`config.mk`:
```
export PLATFORM = asap7
export DESIGN_NAME = exc_ctrl
export DESIGN_NICKNAME = d
export VERILOG_FILES = /design/src/rtl/mips_exc_pkg.sv /design/src/rtl/exc_prio_enc.sv /design/src/rtl/exc_ctrl.sv
export SDC_FILE = /design/constraint.sdc
export NUM_CORES = 1
export LEC_CHECK = 0
export BUFFER_PORTS_ARGS = -buffer_cell BUFx2_ASAP7_75t_R
export CAP_MARGIN = 20
export CORE_UTILIZATION = 37
export CORNER = WC
export DETAILED_ROUTE_END_ITERATION = 16
export PLACE_DENSITY = 0.79
export SYNTH_ARGS = -nofsm -noshare
export SYNTH_HDL_FRONTEND = slang
export SYNTH_SLANG_ARGS = --single-unit
```
`constraint.sdc`:
```
# times in ps, capacitances in fF
create_clock -name Clk -period 350 [get_ports Clk]
set_clock_uncertainty 10 [all_clocks]
set_input_delay 35 -clock Clk [delete_from_list [all_inputs] [get_ports Clk]]
set_output_delay 35 -clock Clk [all_outputs]
set_load 5 [all_outputs]
```
`src/rtl/mips_exc_pkg.sv`:
```
// mips_exc_pkg: cause codes and sequencer state shared by the exception logic.
package mips_exc_pkg;
  localparam logic [4:0] EXC_INT  = 5'd0;
  localparam logic [4:0] EXC_ADEL = 5'd4;
  localparam logic [4:0] EXC_ADES = 5'd5;
  localparam logic [4:0] EXC_RI   = 5'd10;
  localparam logic [4:0] EXC_OV   = 5'd12;
  localparam logic [4:0] ERET_TAG = 5'h1F;
  typedef enum logic {S_IDLE, S_SETTLE} state_e;
endpackage

```
`src/rtl/exc_prio_enc.sv`:
```
// exc_prio_enc: picks interrupt > exception > eret and forms cause, victim PC and target.
module exc_prio_enc
  import mips_exc_pkg::*;
#(
  parameter logic [31:0] HANDLER_ADDR = 32'h0000_4180
) (
  input  logic        int_i,
  input  logic        valid_i,
  input  logic        exc_i,
  input  logic [4:0]  code_i,
  input  logic        eret_i,
  input  logic [31:0] pc_i,
  input  logic        bd_i,
  input  logic [31:0] epc_i,
  output logic        event_o,
  output logic        trap_o,
  output logic        eret_o,
  output logic [4:0]  code_o,
  output logic [4:0]  tag_o,
  output logic [31:0] cp0_pc_o,
  output logic [31:0] target_o,
  output logic        bd_o
);
  always_comb begin
    trap_o   = int_i | (valid_i & exc_i);
    eret_o   = ~trap_o & valid_i & eret_i;
    event_o  = trap_o | eret_o;
    code_o   = int_i ? EXC_INT : trap_o ? code_i : 5'd0;
    tag_o    = trap_o ? code_o : ERET_TAG;
    bd_o     = trap_o & bd_i;
    // a delay-slot victim restarts at its branch so the branch re-executes
    cp0_pc_o = !trap_o ? 32'd0 : bd_i ? pc_i - 32'd4 : pc_i;
    target_o = trap_o ? HANDLER_ADDR : epc_i;
  end
endmodule

```
`src/rtl/exc_ctrl.sv`:
```
// exc_ctrl: M-stage exception/interrupt sequencer; flushes, redirects and pulses CP0,
// then ignores events for a settle window while the pipeline refills.
module exc_ctrl
  import mips_exc_pkg::*;
#(
  parameter logic [31:0] HANDLER_ADDR = 32'h0000_4180,
  parameter int          SETTLE_CYC   = 3,
  parameter int          CNT_W        = 4
) (
  input  logic        Clk,
  input  logic        Reset,
  input  logic [31:0] M_PC,
  input  logic        M_BD,
  input  logic        M_Valid,
  input  logic        M_ExcValid,
  input  logic [4:0]  M_ExcCode,
  input  logic        M_Eret,
  input  logic        IntReq,
  input  logic [31:0] EPC_In,
  input  logic        Hold,
  output logic        EXLSet,
  output logic        EXLClr,
  output logic [31:0] CP0_PC,
  output logic [4:0]  ExcCode,
  output logic        BDOut,
  output logic        Flush,
  output logic        PC_Redirect,
  output logic [31:0] PC_Target,
  output logic        Busy,
  output logic [4:0]  LastExcCode
);
  state_e             state_q, state_d;
  logic [CNT_W-1:0]   cnt_q, cnt_d;
  logic [4:0]         last_q, last_d;
  logic               ev, trap, eret, bd, go;
  logic [4:0]         code, tag;
  logic [31:0]        cp0_pc, target;

  exc_prio_enc #(.HANDLER_ADDR(HANDLER_ADDR)) u_prio (
    .int_i   (IntReq),
    .valid_i (M_Valid),
    .exc_i   (M_ExcValid),
    .code_i  (M_ExcCode),
    .eret_i  (M_Eret),
    .pc_i    (M_PC),
    .bd_i    (M_BD),
    .epc_i   (EPC_In),
    .event_o (ev),
    .trap_o  (trap),
    .eret_o  (eret),
    .code_o  (code),
    .tag_o   (tag),
    .cp0_pc_o(cp0_pc),
    .target_o(target),
    .bd_o    (bd)
  );

  // Reset gates the decision so an event seen in the Reset cycle never pulses
  always_comb begin
    go          = (state_q == S_IDLE) & ~Hold & ~Reset & ev;
    EXLSet      = go & trap;
    EXLClr      = go & eret;
    Flush       = go;
    PC_Redirect = go;
    CP0_PC      = go ? cp0_pc : 32'd0;
    ExcCode     = go ? code : 5'd0;
    BDOut       = go & bd;
    PC_Target   = go ? target : 32'd0;
    Busy        = state_q == S_SETTLE;
    LastExcCode = last_q;
    state_d     = go ? S_SETTLE : (state_q == S_SETTLE && cnt_q == '0) ? S_IDLE : state_q;
    cnt_d       = go ? CNT_W'(SETTLE_CYC - 1) : cnt_q != '0 ? cnt_q - 1'b1 : cnt_q;
    last_d      = go ? tag : last_q;
  end

  always_ff @(posedge Clk) begin
    if (Reset) begin
      state_q <= S_IDLE;
      cnt_q   <= '0;
      last_q  <= '0;
    end else begin
      state_q <= state_d;
      cnt_q   <= cnt_d;
      last_q  <= last_d;
    end
  end
endmodule

```
==> results of run 1 <==
==> registers in the layout, indices dropped and copies added (netlist names) <==
name and flops:
LastExcCode 5, cnt_q 4, Busy 1
==> cells in the final DEF, fill, tap and decap left out, types with 10 or more instances in the layout <==
| cell | count |
|---|---|
| BUFx12f | 17 |
| AND3x1 | 10 |
| BUFx3 | 36 |
| AND2x4 | 48 |
| DFFHQNx1 | 10 |
| OR3x1 | 19 |
| INVx1 | 13 |
| BUFx6f | 67 |
| AOI21x1 | 12 |
| XNOR2x1 | 12 |
| BUFx2 | 114 |
==> power breakdown <==
group	switching [uW]	internal [uW]
logic	41.5	49.6
registers	0.789	29.2
clock network	10.2	10.9
total	52.5	89.6
==> cells by family (layout without fill, tap and decap cells) <==
family,count (synthesis),in the layout,share of synthesized area (%)
flip-flops,10,10,12.3
AO/OA/AOI/OAI,36,36,16.4
buffers and inverters,33,253,8.68
XOR/XNOR,18,18,12.9
AND/OR/NAND/NOR,127,128,49.6
==> area by class of cell <==
class                           count  area, um2
Inverter                           16      0.773
Sequential cell                    10       2.92
Clock buffer                        4      0.335
Tap cell                           58       1.69
Multi-Input combinational cell    182       22.3
Fill cell                         180       8.41
Timing Repair Buffer              233       25.7
==> timing repair <==
item	4_1_cts	5_1_grt
endpoints found under the setup margin	74	82
gates resized for setup	313	23
cloned	6	0
setup buffers	11	10
pin swaps	50	33
==> through the flow <==
step	hold slack, ps	cell area, um2	utilization (%)
after floorplan	16.3	24.8	-
after global placement	73.5	40.5	65.2
after detailed placement	75.5	40.5	65.2
after CTS	8.00	51.9	83.6
after global routing	7.41	53.7	86.5
final	7.93	53.7	86.5
==> worst max-delay path, delay by kind of cell <==
| family | cells | cell delay (ps) |
|---|---|---|
| and+or+nand+nor | 4 | 227 |
| buffers and inverters | 3 | 89 |
| xor gates and xnor gates | 1 | 40 |
==> metal layers <==
| layer | GRT usage (%) | vias to the layer above |
|---|---|---|
| M3 | 27.2 | 339 |
| M1 | - | 1196 |
| M6 | 0 | 0 |
| M4 | 3.99 | 118 |
| M2 | 24.8 | 1632 |
| M7 | 0 | - |
| M5 | 4.33 | 0 |
==> worst paths after layout <==
path	startpoint	endpoint	slack (ps)	depth (start not counted)
worst max-delay path	M_PC[6]	CP0_PC[10]	-89	8
worst min-delay path	Reset	Busy	8	3
worst max register to register	Busy	cnt_q[3]	1	7
worst min register to register	cnt_q[3]	cnt_q[3]	101	2
==> reports/metrics.csv, run 1 <==
metric,value,unit
crit_chain,BUFx12f -> OR2x2 -> OR5x2 -> BUFx3 -> OR3x1 -> XNOR2x1 -> AND2x4 -> BUFx6f,
track_usage,12.5,%
root_buffer,BUFx2,
vias,3285,
tightest_slew,92.5,ps
place_hpwl,694,um
viasPerCell,6.53,
min_period,439,ps
end_kind,primary output,
clkLatencyLatePin,61,ps
die_h,10.0,um
powerDensity,2670,nW/um2
ir_drop,1290,uV
critical-path-max-stage-delay,101,ps
core_area,62.2,um2
cp.required,305,ps
h-tree-depth,1,
grt_max_degree,12,
dr_wl_m3,616,um
synth_area_leader_cell,AND2x2,
antenna_left,0,
critPathKind,in -> out,
cts_sinks,10,
drv_cap,0,
overflow,0,
ios,157,
avgRoutedWirePerCell,2.39,um
cellLeakagePower,1.16,uW
setup-violations-final,74,
synth_area,23.7,um2
final-hold-violation-count,0,
synth.avg_cell_area,0.106,um2
hp-class,in -> reg,
synth_cells,224,
first_pass_iters,4,
drive_above_1_share,75.1,%
place.gp.congestion,0.560,
ys_top_cells_by_area,"AND2x2 (18%), DFFHQNx1 (12%), XNOR2x1 (8.9%), OR3x1 (7.4%), AOI21x1 (5.9%)",
synthToLayoutAreaGrowth,127,%
cpMaxStageDelayCell,OR5x2,
cts_hold_buf,0,
dieArea,100,um2
pre_cts_ws,-104,ps
total_power,143,uW
finalCritPeriodShare,126,%
yosysMostFrequentCell,AND2x2,
ys_top_cells_by_count,"AND2x2 (50), OR3x1 (20), INVx1 (15), BUFx2 (14), AND3x1 (13)",
synth_flop_cell,DFFHQNx1,
floorplan.rows,29,
violations,negative setup slack,
worstPathMaxFanout,5,
highest_layer,M5,
worstSetupStartpointType,input port,
ys_seq_elements,10,
wl_m2,359,um
wl_m4,137,um
status,"finished, violations left",
die_w,10.0,um
initial_core_util,38.1,%
synth_nets,301,
dp_cells,474,
ys_warn_count,1,
rsz0062_at_grt,yes,
path_clk_slew,36,ps
port_buffers,156,
final_cells,503,
synthDominantCellAreaShare,18.5,%
seq_area_frac_synth,12.3,%
drt_iter0_drc,55,
grt_pass1_wl,1590,um
clockBufferDepth,2,
ys_async_sr_fraction,0,%
yosysUniqueCellTypes,27,
cp.arrival,394,ps
route.detailed.drc,0,
diodes,0,
wl,1200,um
cts_made_buffers,3,
final.setup.tns,-4346,ps
max_slew_margin,71.1,%
first_global_vias,3161,
finalWorstSetupSlack,-89.4,ps
cts_tree,built,
drv_slew,0,
fmax,2280,MHz
fin_nets,523,
(Power assumes the default switching activity.)
==> run 2, diff against run 1 <==
Settings changed: CORE_UTILIZATION 37 to 38, CTS_BUF_LIST set to BUFx8_ASAP7_75t_R, PLACE_DENSITY 0.79 to 0.81.
==> run 2 against run 1 <==
The flow still finishes with violations (negative setup slack). Clock power rose by 60%. Core utilization rose by 5.8 points. Non-clock buffer count is 8 higher. Maximum frequency down 3.9%. Via count increased by 13%. Worst setup slack worse by 18 ps. Flip-flop and latch count unchanged. Sequential power is 1% higher. Critical endpoint is now CP0_PC[25]. Largest power group unchanged.
==> reports/metrics.csv, run 2 (synthesis gave the netlist of run 1 again) <==
metric,value,unit,change
status,"finished, violations left",,
violations,negative setup slack,,
first_pass_iters,4,,unchanged
ir_drop,1270,uV,-1.1%
reg2reg_depth,8,,+1
rsz0062_at_grt,yes,,
place_hpwl,715,um,+2.9%
die_h,9.89,um,-1.1%
dieArea,97.9,um2,-2.1%
cp.arrival,412,ps,+18 ps
seq_area,2.92,um2,unchanged
finalCritPeriodShare,131,%,+5.1 points
grt_pass1_wl,1850,um,+17%
cts_tree,built,,
powerDensity,2930,nW/um2,+9.7%
cellLeakagePower,1.19,uW,+2.6%
track_usage,15.2,%,+2.7 points
final_util,92.3,%,+5.8 points
layout_common_cells,"BUFx2 (115), BUFx6f (75), AND2x4 (47)",,
initial_core_util,40.0,%,+1.9 points
wl,1500,um,+25%
min_period,457,ps,+17.8 ps
vias,3724,,+13%
first_global_vias,3372,,+6.7%
avgRoutedWirePerCell,2.94,um,+23%
h-tree-depth,1,,unchanged
floorplan.rows,28,,-3.4%
cts_hold_buf,0,,unchanged
cpMaxStageDelayCell,OR5x2,,
max_slew_margin,68.6,%,-2.5 points
min_from,Reset,,
crit_chain,BUFx6f -> OR3x1 -> OR5x2 -> OR4x1 -> OR3x1 -> AOI21x1 -> BUFx3,,
hp-class,in -> reg,,
final_common_cell,BUFx2,,
cts_sinks,10,,unchanged
ios,157,,unchanged
cp_common_cell,OR3x1,,
timing.rr.start,Busy,,
antenna_left,0,,unchanged
critPathKind,in -> out,,
path_clk_slew,18,ps,-18 ps
viasPerCell,7.32,,+12%
diodes,0,,unchanged
clkLatencyLatePin,61,ps,about the same
cts_made_buffers,3,,unchanged
final.setup.tns,-5156,ps,-810 ps
worstSetupStartpointType,input port,,
overflow,0,,unchanged
reg2reg_slack,-39,ps,-40 ps
port_buffers,156,,unchanged
clockBufferDepth,2,,unchanged
drive_above_1_share,75.7,%,+0.66 points
die_w,9.89,um,-1.1%
tightest_slew,101,ps,+8.01 ps
fmax,2190,MHz,-3.9%
end_kind,primary output,,
hold_depth,3,,unchanged
rr_endpoint,LastExcCode[4],,
place.gp.congestion,0.576,,+2.9%
route.detailed.drc,0,,unchanged
whs,14.9,ps,+7.01 ps
finalWorstSetupSlack,-107,ps,-17.8 ps
drt_iter0_drc,103,,+87%
fin_nets,532,,+1.7%
cp.required,305,ps,about the same
grt_max_degree,12,,unchanged
root_buffer,BUFx8,,
worstPathMaxFanout,5,,unchanged
synthToLayoutAreaGrowth,131,%,
whs_endpoint,Busy,,
multi_input_area,22.3,um2,about the same
core_area,59.2,um2,-4.8%
drv_cap,0,,unchanged
setup-violations-final,80,,+8.1%
fill_cells,152,,-16%
critical-path-max-stage-delay,94,ps,-7 ps
drv_slew,0,,unchanged
largest_reg_flops,5,,unchanged
final-hold-violation-count,0,,unchanged
-- run 2: how the worst max path moves through the flow --
stage | to | cells past startpoint | from | slack, ps
final | CP0_PC[25] | 7 | M_PC[11] | -107
after global routing | CP0_PC[25] | 7 | M_PC[11] | -111
after CTS | CP0_PC[25] | 7 | M_PC[4] | -85
after detailed placement | CP0_PC[10] | 8 | M_PC[6] | -109
after global placement | CP0_PC[10] | 8 | M_PC[6] | -104
after floorplan | CP0_PC[27] | 6 | M_PC[7] | -50
-- run 2: through the flow --
step | cell area [um2] | setup slack (ps) | total power, uW | std cells
after detailed placement | 40.7 | -109 | 98.9 | 474
after global placement | 40.7 | -104 | 98.3 | 474
after CTS | 51.9 | -85.1 | 149 | 502
after global routing | 54.6 | -111 | 162 | 509
after floorplan | 24.8 | -49.5 | 69.1 | 224
final | 54.6 | -107 | 160 | 509
-- run 2: cell type report --
cell class | instances | area share [%]
clock buffers | 3 | 0.961
repair buffers | 241 | 48.4
inverters | 16 | 1.44
well taps | 56 | 2.99
multi-input cells | 183 | 40.8
flip-flops and latches | 10 | 5.34
-- run 2: timing repair --
action / CTS / global route
endpoints found under the setup margin: 74 / 83
setup buffers: 17 / 10
cloned: 8 / 0
pin swaps: 52 / 67
gates resized for setup: 289 / 43
-- run 2: critical path, delay by kind of cell --
| family | cells | cell delay (ps) |
|---|---|---|
| buffers and inverters | 2 | 58 |
| and+or+nand+nor | 4 | 294 |
| AOI/OAI and AO/OA | 1 | 21 |
-- run 2: routing by layer --
layer	vias to the layer above	routed length, um	GRT usage (%)
M4	150	203	5.46
M5	2	168	8.40
M1	1214	-	-
M6	0	1	0
M7	-	0	0
M2	1877	376	26.9
M3	481	748	33.2
-- run 2: where the power goes --
part,switching (uW),total [uW],internal [uW]
registers,0.921,30.4,29.5
logic,44.1,95.6,50.3
clock network,11.1,33.8,22.7
total,56.2,160,102
